### config.mk
export PLATFORM = ihp-sg13g2
export DESIGN_NAME = mem_port_arbiter
export DESIGN_NICKNAME = d
export VERILOG_FILES = /design/src/rtl/mem_port_arbiter.sv
export SDC_FILE = /design/constraint.sdc
export NUM_CORES = 1
export LEC_CHECK = 0
export ABC_AREA = 1
export BUFFER_PORTS_ARGS = -buffer_cell sg13g2_buf_2
export CAP_MARGIN = 20
export CORE_MARGIN = 20
export CORE_UTILIZATION = 50
export DETAILED_ROUTE_END_ITERATION = 10
export MAX_ROUTING_LAYER = Metal4
export PLACE_DENSITY = 0.8
export SYNTH_ARGS = -nofsm -noshare
export SYNTH_HDL_FRONTEND = slang
export SYNTH_SLANG_ARGS = --single-unit
export TNS_END_PERCENT = 5
### constraint.sdc
create_clock -name clk -period 4.3 [get_ports clk]
set_input_delay 0.86 -clock clk [delete_from_list [all_inputs] [get_ports clk]]
set_output_delay 0.86 -clock clk [all_outputs]
set_load 0.02 [all_outputs]
### src/rtl/mem_port_arbiter.sv
// ---------------------------------------------------------------------------
// mem_port_arbiter
//   Shares one single-port, variable-latency memory between instruction fetch
//   (IF, read-only) and the data-memory stage (DM, load/store). A winning
//   request is latched at grant, the memory handshake is sequenced through
//   IDLE -> BUSY -> RESP, and the result is returned with a one-cycle ack.
//   DM normally wins conflicts, but IF is forced through after MAX_STARVE
//   consecutive conflict losses so fetch can never starve.
//
// Ports
//   clk, reset              clock (rising edge), async active-high reset
//   if_req/if_addr          IF read request, held until if_ack
//   if_ack/if_rdata         one-cycle completion pulse + instruction word
//   dm_req/dm_we/dm_addr/   DM load/store request, held until dm_ack
//   dm_wdata
//   dm_ack/dm_rdata         one-cycle completion pulse + load data
//   bus_err                 pulses with the ack of a timed-out access
//   mem_req/mem_we/         memory request, held until mem_ack
//   mem_addr/mem_wdata
//   mem_rdata/mem_ack       memory read data, valid with one-cycle mem_ack
// ---------------------------------------------------------------------------
module mem_port_arbiter #(
    parameter int unsigned ADDR_WIDTH = 16,
    parameter int unsigned DATA_WIDTH = 32,
    parameter int unsigned MAX_STARVE = 4,
    parameter int unsigned TIMEOUT    = 64
) (
    input  logic                  clk,
    input  logic                  reset,
    input  logic                  if_req,
    input  logic [ADDR_WIDTH-1:0] if_addr,
    output logic                  if_ack,
    output logic [DATA_WIDTH-1:0] if_rdata,
    input  logic                  dm_req,
    input  logic                  dm_we,
    input  logic [ADDR_WIDTH-1:0] dm_addr,
    input  logic [DATA_WIDTH-1:0] dm_wdata,
    output logic                  dm_ack,
    output logic [DATA_WIDTH-1:0] dm_rdata,
    output logic                  bus_err,
    output logic                  mem_req,
    output logic                  mem_we,
    output logic [ADDR_WIDTH-1:0] mem_addr,
    output logic [DATA_WIDTH-1:0] mem_wdata,
    input  logic [DATA_WIDTH-1:0] mem_rdata,
    input  logic                  mem_ack
);

    // Starve counter must hold 0..MAX_STARVE; keep at least one bit when MAX_STARVE is 0.
    localparam int unsigned SW = (MAX_STARVE > 0) ? $clog2(MAX_STARVE + 1) : 1;
    // Timeout counter counts BUSY cycles 0..TIMEOUT-1.
    localparam int unsigned TW = $clog2(TIMEOUT + 1);

    localparam logic [SW-1:0] STARVE_LIMIT = SW'(MAX_STARVE);
    localparam logic [TW-1:0] TMO_LAST     = TW'(TIMEOUT - 1);

    typedef enum logic [1:0] {
        IDLE = 2'd0,
        BUSY = 2'd1,
        RESP = 2'd2
    } state_e;

    typedef enum logic {
        OWN_IF = 1'b0,
        OWN_DM = 1'b1
    } owner_e;

    state_e                state_q,     state_d;
    owner_e                owner_q,     owner_d;
    logic [SW-1:0]         starve_q,    starve_d;
    logic [TW-1:0]         tmo_q,       tmo_d;
    logic                  mem_req_q,   mem_req_d;
    logic                  mem_we_q,    mem_we_d;
    logic [ADDR_WIDTH-1:0] mem_addr_q,  mem_addr_d;
    logic [DATA_WIDTH-1:0] mem_wdata_q, mem_wdata_d;
    logic                  if_ack_q,    if_ack_d;
    logic                  dm_ack_q,    dm_ack_d;
    logic [DATA_WIDTH-1:0] if_rdata_q,  if_rdata_d;
    logic [DATA_WIDTH-1:0] dm_rdata_q,  dm_rdata_d;
    logic                  bus_err_q,   bus_err_d;

    logic if_elig;
    logic dm_elig;
    logic grant_if;
    logic grant_dm;

    // A request whose ack is being shown this cycle is stale and not eligible.
    assign if_elig  = if_req && !if_ack_q;
    assign dm_elig  = dm_req && !dm_ack_q;

    // DM wins conflicts unless IF has already lost MAX_STARVE times in a row.
    assign grant_if = if_elig && (!dm_elig || (starve_q == STARVE_LIMIT));
    assign grant_dm = dm_elig && !grant_if;

    // Next-state and next-output logic.
    always_comb begin
        state_d     = state_q;
        owner_d     = owner_q;
        starve_d    = starve_q;
        tmo_d       = tmo_q;
        mem_req_d   = mem_req_q;
        mem_we_d    = mem_we_q;
        mem_addr_d  = mem_addr_q;
        mem_wdata_d = mem_wdata_q;
        if_rdata_d  = if_rdata_q;
        dm_rdata_d  = dm_rdata_q;
        if_ack_d    = 1'b0;
        dm_ack_d    = 1'b0;
        bus_err_d   = 1'b0;

        case (state_q)
            IDLE: begin
                if (grant_if) begin
                    owner_d     = OWN_IF;
                    mem_req_d   = 1'b1;
                    mem_we_d    = 1'b0;
                    mem_addr_d  = if_addr;
                    mem_wdata_d = '0;
                    tmo_d       = '0;
                    starve_d    = '0;
                    state_d     = BUSY;
                end else if (grant_dm) begin
                    owner_d     = OWN_DM;
                    mem_req_d   = 1'b1;
                    mem_we_d    = dm_we;
                    mem_addr_d  = dm_addr;
                    mem_wdata_d = dm_wdata;
                    tmo_d       = '0;
                    // Only a loss against a live IF request counts toward starvation.
                    if (if_elig && (starve_q != STARVE_LIMIT)) begin
                        starve_d = starve_q + SW'(1);
                    end
                    state_d     = BUSY;
                end
            end

            BUSY: begin
                // mem_ack takes priority over a timeout expiring in the same cycle.
                if (mem_ack) begin
                    mem_req_d = 1'b0;
                    mem_we_d  = 1'b0;
                    if (owner_q == OWN_DM) begin
                        dm_rdata_d = mem_rdata;
                        dm_ack_d   = 1'b1;
                    end else begin
                        if_rdata_d = mem_rdata;
                        if_ack_d   = 1'b1;
                    end
                    state_d = RESP;
                end else if (tmo_q == TMO_LAST) begin
                    mem_req_d = 1'b0;
                    mem_we_d  = 1'b0;
                    bus_err_d = 1'b1;
                    if (owner_q == OWN_DM) begin
                        dm_rdata_d = '0;
                        dm_ack_d   = 1'b1;
                    end else begin
                        if_rdata_d = '0;
                        if_ack_d   = 1'b1;
                    end
                    state_d = RESP;
                end else begin
                    tmo_d = tmo_q + TW'(1);
                end
            end

            RESP: begin
                state_d = IDLE;
            end

            default: begin
                state_d   = IDLE;
                mem_req_d = 1'b0;
                mem_we_d  = 1'b0;
            end
        endcase
    end

    // State and output registers.
    always_ff @(posedge clk or posedge reset) begin
        if (reset) begin
            state_q     <= IDLE;
            owner_q     <= OWN_IF;
            starve_q    <= '0;
            tmo_q       <= '0;
            mem_req_q   <= 1'b0;
            mem_we_q    <= 1'b0;
            mem_addr_q  <= '0;
            mem_wdata_q <= '0;
            if_ack_q    <= 1'b0;
            dm_ack_q    <= 1'b0;
            if_rdata_q  <= '0;
            dm_rdata_q  <= '0;
            bus_err_q   <= 1'b0;
        end else begin
            state_q     <= state_d;
            owner_q     <= owner_d;
            starve_q    <= starve_d;
            tmo_q       <= tmo_d;
            mem_req_q   <= mem_req_d;
            mem_we_q    <= mem_we_d;
            mem_addr_q  <= mem_addr_d;
            mem_wdata_q <= mem_wdata_d;
            if_ack_q    <= if_ack_d;
            dm_ack_q    <= dm_ack_d;
            if_rdata_q  <= if_rdata_d;
            dm_rdata_q  <= dm_rdata_d;
            bus_err_q   <= bus_err_d;
        end
    end

    assign mem_req   = mem_req_q;
    assign mem_we    = mem_we_q;
    assign mem_addr  = mem_addr_q;
    assign mem_wdata = mem_wdata_q;
    assign if_ack    = if_ack_q;
    assign dm_ack    = dm_ack_q;
    assign if_rdata  = if_rdata_q;
    assign dm_rdata  = dm_rdata_q;
    assign bus_err   = bus_err_q;

endmodule

==> results.sh, run 1 <==
export IMPL_status="finished with violations"
export IMPL_violations="max-fanout violations"
export IMPL_post_route_util_pct=68.5
export IMPL_wirelength_mm=24.6
export IMPL_clk_pin_slew_ns=0.02
export IMPL_dr_total_vias=5428
export IMPL_first_global_vias=5667
export IMPL_crit_cells=11
export IMPL_maxSlewViolCount=0
export IMPL_dr_wl_metal4_um=256
export IMPL_worstSetupPathType="in2reg"
export IMPL_slowest_delay_ns=0.26
export IMPL_place_port_buffers=218
export IMPL_synth_distinct_cells=19
export IMPL_fin_ws_ns=2.30
export IMPL_end_kind="register"
export IMPL_synth_commonest_cells="nand2_1 (232), dfrbpq_1 (130), inv_1 (86)"
export IMPL_min_to="tmo_q[6]"
export IMPL_dieArea_mm2=0.0351
export IMPL_grtUsageTotal_pct=13.0
export IMPL_core_area_mm2=0.0211
export IMPL_ys_seq_area_share_pct=58.6
export IMPL_min_path_cells=2
export IMPL_antenna_found_initial=0
export IMPL_die_h_um=187
export IMPL_drtAntennaViolNets=0
export IMPL_taps=0
export IMPL_ioPinCount=219
export IMPL_r2r_cells=10
export IMPL_synth_ff_type="dfrbpq_1"
export IMPL_skew_ns=0.00797
export IMPL_synthTopCellsByArea="dfrbpq_1 (59%), nand2_1 (15%), nand4_1 (6.4%)"
export IMPL_r2r_end="dm_rdata[4]"
export IMPL_area_growth_pct=33.0
export IMPL_htree_levels=5
export IMPL_grt_first_pass_wirelength_mm=38.3
export IMPL_critPathTopFamily="buffers and inverters"
export IMPL_r2r_setup_slack_ns=2.54
export IMPL_syn_inst=688
export IMPL_ir_worst_vdd_v=0.00794
export IMPL_wl_metal2_mm=12.7
export IMPL_clockRootBuffer="buf_8"
export IMPL_drc=0
export IMPL_drtPass1Iterations=4
export IMPL_cap_violations=0
export IMPL_yosys_warnings=1
export IMPL_fp_dieW_um=187
export IMPL_avgSynthCellArea_um2=15.8
export IMPL_setup_viol=0
export IMPL_gp_congestion=0.755
export IMPL_arrival_ns=2.24
export IMPL_min_path_type="reg2reg"
export IMPL_syn_nets=790
export IMPL_dr_first_iter_drc_count=253
export IMPL_yosysTopAreaCellShare_pct=58.6
export IMPL_grt_max_degree=17
export IMPL_route_detailed_wl_per_inst_um=24.8
export IMPL_insertion_delay_ns=0.36
export IMPL_cp_slowest_cell="nor2b_1"
export IMPL_rr_startpoint="tmo_q[0]"
export IMPL_tightest_slew_ns=0.308
export IMPL_cts_tree="built"
export IMPL_cts_repair_resized=0
export IMPL_start_util_pct=51.5
export IMPL_postCtsSetupBuffers=0
export IMPL_cp_cell_sequence="buf_2, nor2b_1, nor2_1, nor2b_1, inv_2, buf_1, buf_1, buf_1, buf_1, nand2_1, o21ai_1"
export IMPL_crit_top_cell="buf_1"
export IMPL_cp_max_fo=8
export IMPL_relSlewSlack_pct=87.7
export IMPL_grt_overflow_total=0
export IMPL_drv_fanout=1
export IMPL_pre_cts_ws_ns=1.97
export IMPL_fmax_ghz=0.500
export IMPL_synth_area_mm2=0.0109
export IMPL_crit_buf_inv=6
export IMPL_critPathRequiredTime_ns=4.54
export IMPL_fp_row_count=38
export IMPL_postCtsHoldBufs=0
export IMPL_dp_hpwl_mm=19.5
export IMPL_vias_per_cell=5.47
export IMPL_numCtsBuffers=49
export IMPL_clock_sinks=130
export IMPL_hp_start="tmo_q[6]"
export IMPL_setup_tns_ns=0
export IMPL_nNetsFinal=1095
export IMPL_power_density_mw_per_mm2=368
export IMPL_yosys_area_top_type="dfrbpq_1"
export IMPL_finalHoldViolations=0
export IMPL_start_kind="primary input"
export IMPL_cts_buffer_depth=3
export IMPL_num_antenna_cells=0
export IMPL_fill_cells=1043
export IMPL_yosysMostFrequentCell="nand2_1"
export IMPL_rsz0062_at_grt="false"
export IMPL_final_layout_size_suffix_gt1_share_pct=27.6
export IMPL_p_leak_uw=0.518
export IMPL_yosys_register_bits=130
export IMPL_wl_metal3_mm=11.7
export IMPL_fin_crit_sh_pct=46.6
export IMPL_finalCriticalPeriod_ns=2.00
[power breakdown]
part	total [uW]	switching [uW]	internal, uW
clock	1540	442	1100
combinational	1300	844	460
sequential	2460	169	2290
total	5310	1450	3860
[area by class of cell]
class	count	area [um^2]	area share [%]
repair buffers	301	2580	17.9
multi-input cells	424	3510	24.3
clock inverters	2	10.9	0.0753
clock buffers	49	1500	10.4
inverters	87	475	3.29
flip-flops and latches	130	6370	44.1
[cells in the final DEF, fill, tap and decap left out]
| cell | count |
|---|---|
| and2_1 | 1 |
| dfrbpq_1 | 130 |
| buf_16 | 16 |
| nand3_1 | 13 |
| a21oi_1 | 34 |
| nor2_2 | 1 |
| buf_2 | 218 |
| nand2_1 | 232 |
| nor2b_1 | 3 |
| nor3_1 | 3 |
| o21ai_1 | 41 |
| inv_1 | 88 |
| nor2_1 | 23 |
| nand2b_1 | 4 |
| nand4_1 | 64 |
| buf_8 | 33 |
| inv_2 | 1 |
| buf_1 | 83 |
| nand2_2 | 5 |
[state kept, by name, indices dropped and copies added, names as in the netlist]
register,flops
mem_addr,16
if_ack,1
starve_q,3
owner_q,1
state_q,2
mem_req,1
bus_err,1
dm_ack,1
dm_rdata,32
if_rdata,32
mem_we,1
mem_wdata,32
tmo_q,7
[how the worst max path moves through the flow]
stage,start,slack [ns],endpoint
6_report,dm_req,2.30,mem_wdata[25]
5_1_grt,dm_req,2.18,mem_wdata[25]
4_1_cts,dm_req,2.34,mem_wdata[25]
3_5_place_dp,dm_req,1.97,mem_wdata[19]
3_3_place_gp,if_req,2.08,mem_wdata[27]
2_1_floorplan,reset,1.01,bus_err
[cell families (layout without fill, tap and decap cells)]
family          count (synthesis)  count (layout)  synth area share, %
simple gates                  349             349                 26.0
buf+inv                       134             439                 9.10
compound gates                 75              75                 6.26
flops                         130             130                 58.6
[tightest hold or removal path: cells and delay by family (launching register included)]
kind	cells	cell delay (ns)
flip-flops	1	0.16
buffers and inverters	1	0.04
AO/OA/AOI/OAI	1	0.04
[through the flow]
| stage | instances | instance area (um^2) | hold slack [ns] | power (uW) |
|---|---|---|---|---|
| after floorplan | 688 | 10900 | 0.249 | 3220 |
| after CTS | 993 | 14400 | 0.273 | 5340 |
| after global routing | 993 | 14400 | 0.292 | 5550 |
| after detailed placement | 942 | 12900 | 0.266 | 3780 |
| final | 993 | 14400 | 0.274 | 5310 |
| after global placement | 942 | 12900 | 0.262 | 3750 |
[metal layers]
| metal | GRT usage [%] | part of all wire (%) | vias up |
|---|---|---|---|
| Metal1 | - | - | 2917 |
| Metal2 | 22.3 | 52 | 2452 |
| Metal3 | 15.7 | 47 | 59 |
| Metal4 | 0.0252 | 1.0 | 0 |
| Metal5 | - | 0 | - |
No activity file was read; power rests on OpenSTA's default activity.
==> inputs of run 2 (changes only) <==
--- a/config.mk
+++ b/config.mk
@@ -9,10 +9,10 @@
 export BUFFER_PORTS_ARGS = -buffer_cell sg13g2_buf_2
 export CAP_MARGIN = 20
 export CORE_MARGIN = 20
-export CORE_UTILIZATION = 50
+export CORE_UTILIZATION = 46
 export DETAILED_ROUTE_END_ITERATION = 10
 export MAX_ROUTING_LAYER = Metal4
-export PLACE_DENSITY = 0.8
+export PLACE_DENSITY = 0.77
 export SYNTH_ARGS = -nofsm -noshare
 export SYNTH_HDL_FRONTEND = slang
 export SYNTH_SLANG_ARGS = --single-unit
==> constraint.sdc (replaced) <==
create_clock -name clk -period 1.7 [get_ports clk]
set_input_delay 0.34 -clock clk [delete_from_list [all_inputs] [get_ports clk]]
set_output_delay 0.34 -clock clk [all_outputs]
set_load 0.02 [all_outputs]
==> results.sh, run 2 (synthesis results as in run 1) <==
export IMPL_hold_ws_ns=0.154
export IMPL_combPwrFrac_pct=25.2
export IMPL_cts_tree="built"
export IMPL_gp_congestion=0.715
export IMPL_setup_viol=0
export IMPL_worstSetupPathType="reg2reg"
export IMPL_clk_pin_slew_ns=0.02
export IMPL_htree_levels=5
export IMPL_insertion_delay_ns=0.36
export IMPL_rsz0062_at_grt="false"
export IMPL_layout_common_cells="nand2_1 (232), buf_2 (223), dfrbpq_1 (130), buf_1 (93), inv_1 (87)"
export IMPL_critPathTopFamily="simple AND/OR/NAND/NOR gates"
export IMPL_finalCriticalPeriod_ns=1.49
export IMPL_grtUsageTotal_pct=12.8
export IMPL_cap_violations=0
export IMPL_crit_buf_inv=3
export IMPL_wirelength_mm=25.9
export IMPL_slowest_delay_ns=0.22
export IMPL_cp_slowest_cell="nand3_1"
export IMPL_seqCellArea_mm2=0.00637
export IMPL_postCtsSetupBuffers=0
export IMPL_tightest_slew_ns=0.302
export IMPL_clock_sinks=130
export IMPL_cts_buffer_depth=3
export IMPL_layout_commonest_cell="nand2_1"
export IMPL_arrival_ns=1.72
export IMPL_power_switching_share_pct=27.5
export IMPL_fp_dieW_um=194
export IMPL_vias_per_cell=5.41
export IMPL_first_global_vias=5901
export IMPL_postCtsHoldBufs=0
export IMPL_p_clk_share_pct=28.7
export IMPL_start_kind="register"
export IMPL_grt_first_pass_wirelength_mm=39.5
export IMPL_core_area_mm2=0.0226
export IMPL_p_leak_uw=0.602
export IMPL_violations="max-fanout violations"
export IMPL_dr_total_vias=5458
export IMPL_area_growth_pct=34.2
export IMPL_route_detailed_wl_per_inst_um=25.7
export IMPL_sequentialPowerShare_pct=46.0
export IMPL_maxSlewViolCount=0
export IMPL_relSlewSlack_pct=87.9
export IMPL_clockRootBuffer="buf_8"
export IMPL_critPathRequiredTime_ns=1.93
export IMPL_dieArea_mm2=0.0375
export IMPL_cp_max_fo=8
export IMPL_p_int_uw=9790
export IMPL_place_port_buffers=218
export IMPL_nNetsFinal=1111
export IMPL_cp_cell_sequence="nand2_2, nor2_2, nand3_1, nand2_2, buf_1, buf_2, buf_1, nand4_1, nand2_1"
export IMPL_drc=0
export IMPL_power_density_mw_per_mm2=926
export IMPL_grt_max_degree=17
export IMPL_status="finished with violations"
export IMPL_drv_fanout=1
export IMPL_fin_crit_sh_pct=87.6
export IMPL_drtAntennaViolNets=0
export IMPL_ir_worst_vdd_v=0.0118
export IMPL_cts_repair_resized=0
export IMPL_die_h_um=194
export IMPL_min_path_type="in2reg"
export IMPL_finalHoldViolations=0
export IMPL_fmax_ghz=0.672
export IMPL_dp_hpwl_mm=20.7
export IMPL_numCtsBuffers=49
export IMPL_drtPass1Iterations=4
export IMPL_final_layout_size_suffix_gt1_share_pct=27.8
export IMPL_switching_power_uw=3720
export IMPL_taps=0
export IMPL_num_antenna_cells=0
export IMPL_grt_overflow_total=0
export IMPL_setup_tns_ns=0
export IMPL_multi_input_area_mm2=0.00351
export IMPL_start_util_pct=48.1
export IMPL_fill_cells=1155
export IMPL_fp_row_count=39
export IMPL_ioPinCount=219
export IMPL_skew_ns=0.00754
export IMPL_antenna_found_initial=0
export IMPL_dr_first_iter_drc_count=265
export IMPL_end_kind="register"
## run 2: changes by cell type in the layout (fill, tap and decap cells not counted)
cell   before  now
buf_1      83   93
buf_2     218  223
buf_4       0    1
inv_1      88   87
inv_2       1    2
## run 2: tightest hold or removal path, cell delays in order
cell     delay (ns)
buf_2          0.06
inv_1          0.03
o21ai_1        0.05
## run 2: layer usage
| layer | global-route usage [%] | vias up | wire length [um] | share of wire, % |
|---|---|---|---|---|
| Metal5 | - | - | 0 | 0 |
| Metal2 | 22.1 | 2457 | 13200 | 51 |
| Metal3 | 15.6 | 51 | 12500 | 48 |
| Metal4 | 0 | 0 | 273 | 1.1 |
| Metal1 | - | 2950 | - | - |
## run 2: worst paths after layout
path	from	end	slack [ns]	cells past startpoint
worst max-delay path	tmo_q[0]	if_rdata[28]	0.21	9
worst max register to register	tmo_q[0]	if_rdata[28]	0.21	9
min in group asynchronous	reset	tmo_q[6]	0.28	2
worst min-delay path	dm_wdata[23]	mem_wdata[23]	0.15	3
worst min register to register	dm_rdata[4]	dm_rdata[4]	0.28	2
max in group asynchronous	reset	if_rdata[27]	0.89	4
## run 2: metrics by stage
stage | instances | util (%) | instance area, um^2 | worst slack, ns | total power [uW]
after floorplan | 688 | - | 10900 | 0.0147 | 8120
after global placement | 958 | 57.9 | 13100 | 0.266 | 9590
after detailed placement | 958 | 57.9 | 13100 | 0.228 | 9680
after CTS | 1009 | 64.6 | 14600 | 0.218 | 13600
after global routing | 1009 | 64.6 | 14600 | 0.0838 | 14200
final | 1009 | 64.6 | 14600 | 0.211 | 13500
## run 2: cell type report
class	count	share of cell area (%)
Sequential cell	130	43.7
Multi-Input combinational cell	424	24.1
Timing Repair Buffer	317	18.6
Clock buffer	49	10.3
Inverter	87	3.27
Clock inverter	2	0.0746
## run 2: power by group through the flow
stage	combinational [uW]	sequential (uW)	clock, uW
floorplan	1350	6770	0
finish	3410	6220	3880
global placement	3370	6220	0
CTS	3450	6220	3910
detailed placement	3430	6250	0
global route	3780	6310	4070
==> inputs of run 3 (changes only) <==
--- a/config.mk
+++ b/config.mk
@@ -8,8 +8,10 @@
 export ABC_AREA = 1
 export BUFFER_PORTS_ARGS = -buffer_cell sg13g2_buf_2
 export CAP_MARGIN = 20
+export CORE_ASPECT_RATIO = 0.6
 export CORE_MARGIN = 20
 export CORE_UTILIZATION = 46
+export CTS_BUF_LIST = sg13g2_buf_4 sg13g2_buf_8 sg13g2_buf_16
 export DETAILED_ROUTE_END_ITERATION = 10
 export MAX_ROUTING_LAYER = Metal4
 export PLACE_DENSITY = 0.77
==> results.sh, run 3 (synthesis results as in run 1) <==
export IMPL_status="finished with violations"
export IMPL_violations="max-fanout violations"
export IMPL_core_area_mm2=0.0225
export IMPL_area_growth_pct=34.9
export IMPL_drtAntennaViolNets=0
export IMPL_postCtsHoldBufs=0
export IMPL_antenna_found_initial=0
export IMPL_first_global_vias=6091
export IMPL_finalHoldViolations=0
export IMPL_taps=0
export IMPL_grt_max_degree=17
export IMPL_htree_levels=5
export IMPL_layout_commonest_cell="nand2_1"
export IMPL_drv_fanout=1
export IMPL_dr_total_vias=5691
export IMPL_drc=0
export IMPL_clock_sinks=130
export IMPL_min_path_type="in2reg"
export IMPL_finalCriticalPeriod_ns=1.41
export IMPL_clk_pin_slew_ns=0.02
export IMPL_gp_congestion=0.762
export IMPL_cts_repair_resized=0
export IMPL_rsz0062_at_grt="false"
export IMPL_drtPass1Iterations=4
export IMPL_fp_row_count=30
export IMPL_tightest_slew_ns=0.243
export IMPL_dieArea_mm2=0.0379
export IMPL_cap_violations=0
export IMPL_wl_metal2_mm=13.3
export IMPL_critPathRequiredTime_ns=1.94
export IMPL_relSlewSlack_pct=90.3
export IMPL_fmax_ghz=0.707
export IMPL_worstSetupPathType="reg2reg"
export IMPL_dr_wl_metal4_um=420
export IMPL_die_h_um=159
export IMPL_nNetsFinal=1116
export IMPL_place_port_buffers=218
export IMPL_skew_ns=0.0105
export IMPL_wl_metal3_mm=13.1
export IMPL_final_layout_size_suffix_gt1_share_pct=28.3
export IMPL_setup_viol=0
export IMPL_arrival_ns=1.65
export IMPL_wirelength_mm=26.8
export IMPL_numCtsBuffers=49
export IMPL_ioPinCount=219
export IMPL_start_kind="register"
export IMPL_cts_buffer_depth=3
export IMPL_insertion_delay_ns=0.37
export IMPL_power_density_mw_per_mm2=925
export IMPL_vias_per_cell=5.61
export IMPL_r2r_cells=8
export IMPL_clockRootBuffer="buf_8"
export IMPL_fp_dieW_um=238
export IMPL_maxSlewViolCount=0
export IMPL_cts_tree="built"
export IMPL_grt_first_pass_wirelength_mm=41.2
export IMPL_fin_crit_sh_pct=83.2
export IMPL_num_antenna_cells=0
export IMPL_start_util_pct=48.3
export IMPL_dpl_cell_area_mm2=0.0131
export IMPL_setup_tns_ns=0
export IMPL_finalInstanceArea_mm2=0.0147
export IMPL_route_detailed_wl_per_inst_um=26.5
export IMPL_dr_first_iter_drc_count=269
export IMPL_cp_max_fo=8
export IMPL_ir_worst_vdd_v=0.0517
export IMPL_grtUsageTotal_pct=12.8
export IMPL_end_kind="register"
export IMPL_grt_overflow_total=0
export IMPL_dp_hpwl_mm=21.2
export IMPL_layout_common_cells="nand2_1 (232), buf_2 (226), dfrbpq_1 (130), buf_1 (92), inv_1 (87)"
export IMPL_postCtsSetupBuffers=0
export IMPL_min_path_cells=3
export IMPL_p_leak_uw=0.593
==> run 3: worst paths after layout <==
check                             startpoint             to  slack [ns]
worst max-delay path              state_q[1]   if_rdata[11]        0.29
worst min-delay path            dm_wdata[11]  mem_wdata[11]        0.15
worst max register to register    state_q[1]   if_rdata[11]        0.29
worst min register to register      tmo_q[6]       tmo_q[6]        0.27
max in group asynchronous              reset   dm_rdata[16]        0.95
min in group asynchronous              reset  mem_wdata[18]        0.26
==> run 3: stage by stage <==
| step | worst slack (ns) | total power (uW) | hold slack (ns) | std cells | util, % |
|---|---|---|---|---|---|
| 2_1_floorplan | 0.0147 | 8120 | 0.249 | 688 | - |
| 3_3_place_gp | 0.259 | 9580 | 0.275 | 963 | 58.5 |
| 3_5_place_dp | 0.219 | 9680 | 0.268 | 963 | 58.5 |
| 4_1_cts | 0.305 | 13600 | 0.120 | 1014 | 65.2 |
| 5_1_grt | 0.165 | 14200 | 0.131 | 1014 | 65.2 |
| 6_report | 0.285 | 13600 | 0.148 | 1014 | 65.2 |
==> run 3: power by group <==
group          total [uW]  switching [uW]  internal, uW
Combinational        3410            2190          1220
Clock                3890            1110          2790
Sequential           6260             452          5810
Total               13600            3750          9810
==> run 3: cell type report <==
cell class                 instances  area (um^2)
timing repair buffer             322         2790
sequential                       130         6370
inverter                          87          477
clock inverter                     2         10.9
fill                            1127         7820
multi-input combinational        424         3510
clock buffer                      49         1500
==> run 3: critical path, stage by stage, from the launching register on <==
cell and delay, ns:
dfrbpq_1 0.18, inv_1 0.05, nand2_2 0.12, inv_1 0.17, buf_1 0.20, buf_2 0.17, buf_1 0.17, nand4_1 0.16
nand2_1 0.06
==> run 3: routing by layer <==
metal / vias to the layer above / part of all wire (%) / global-route usage [%]
Metal5: - / 0 / -
Metal4: 0 / 1.6 / 0
Metal3: 82 / 49 / 16.5
Metal2: 2649 / 49 / 20.9
Metal1: 2960 / - / -
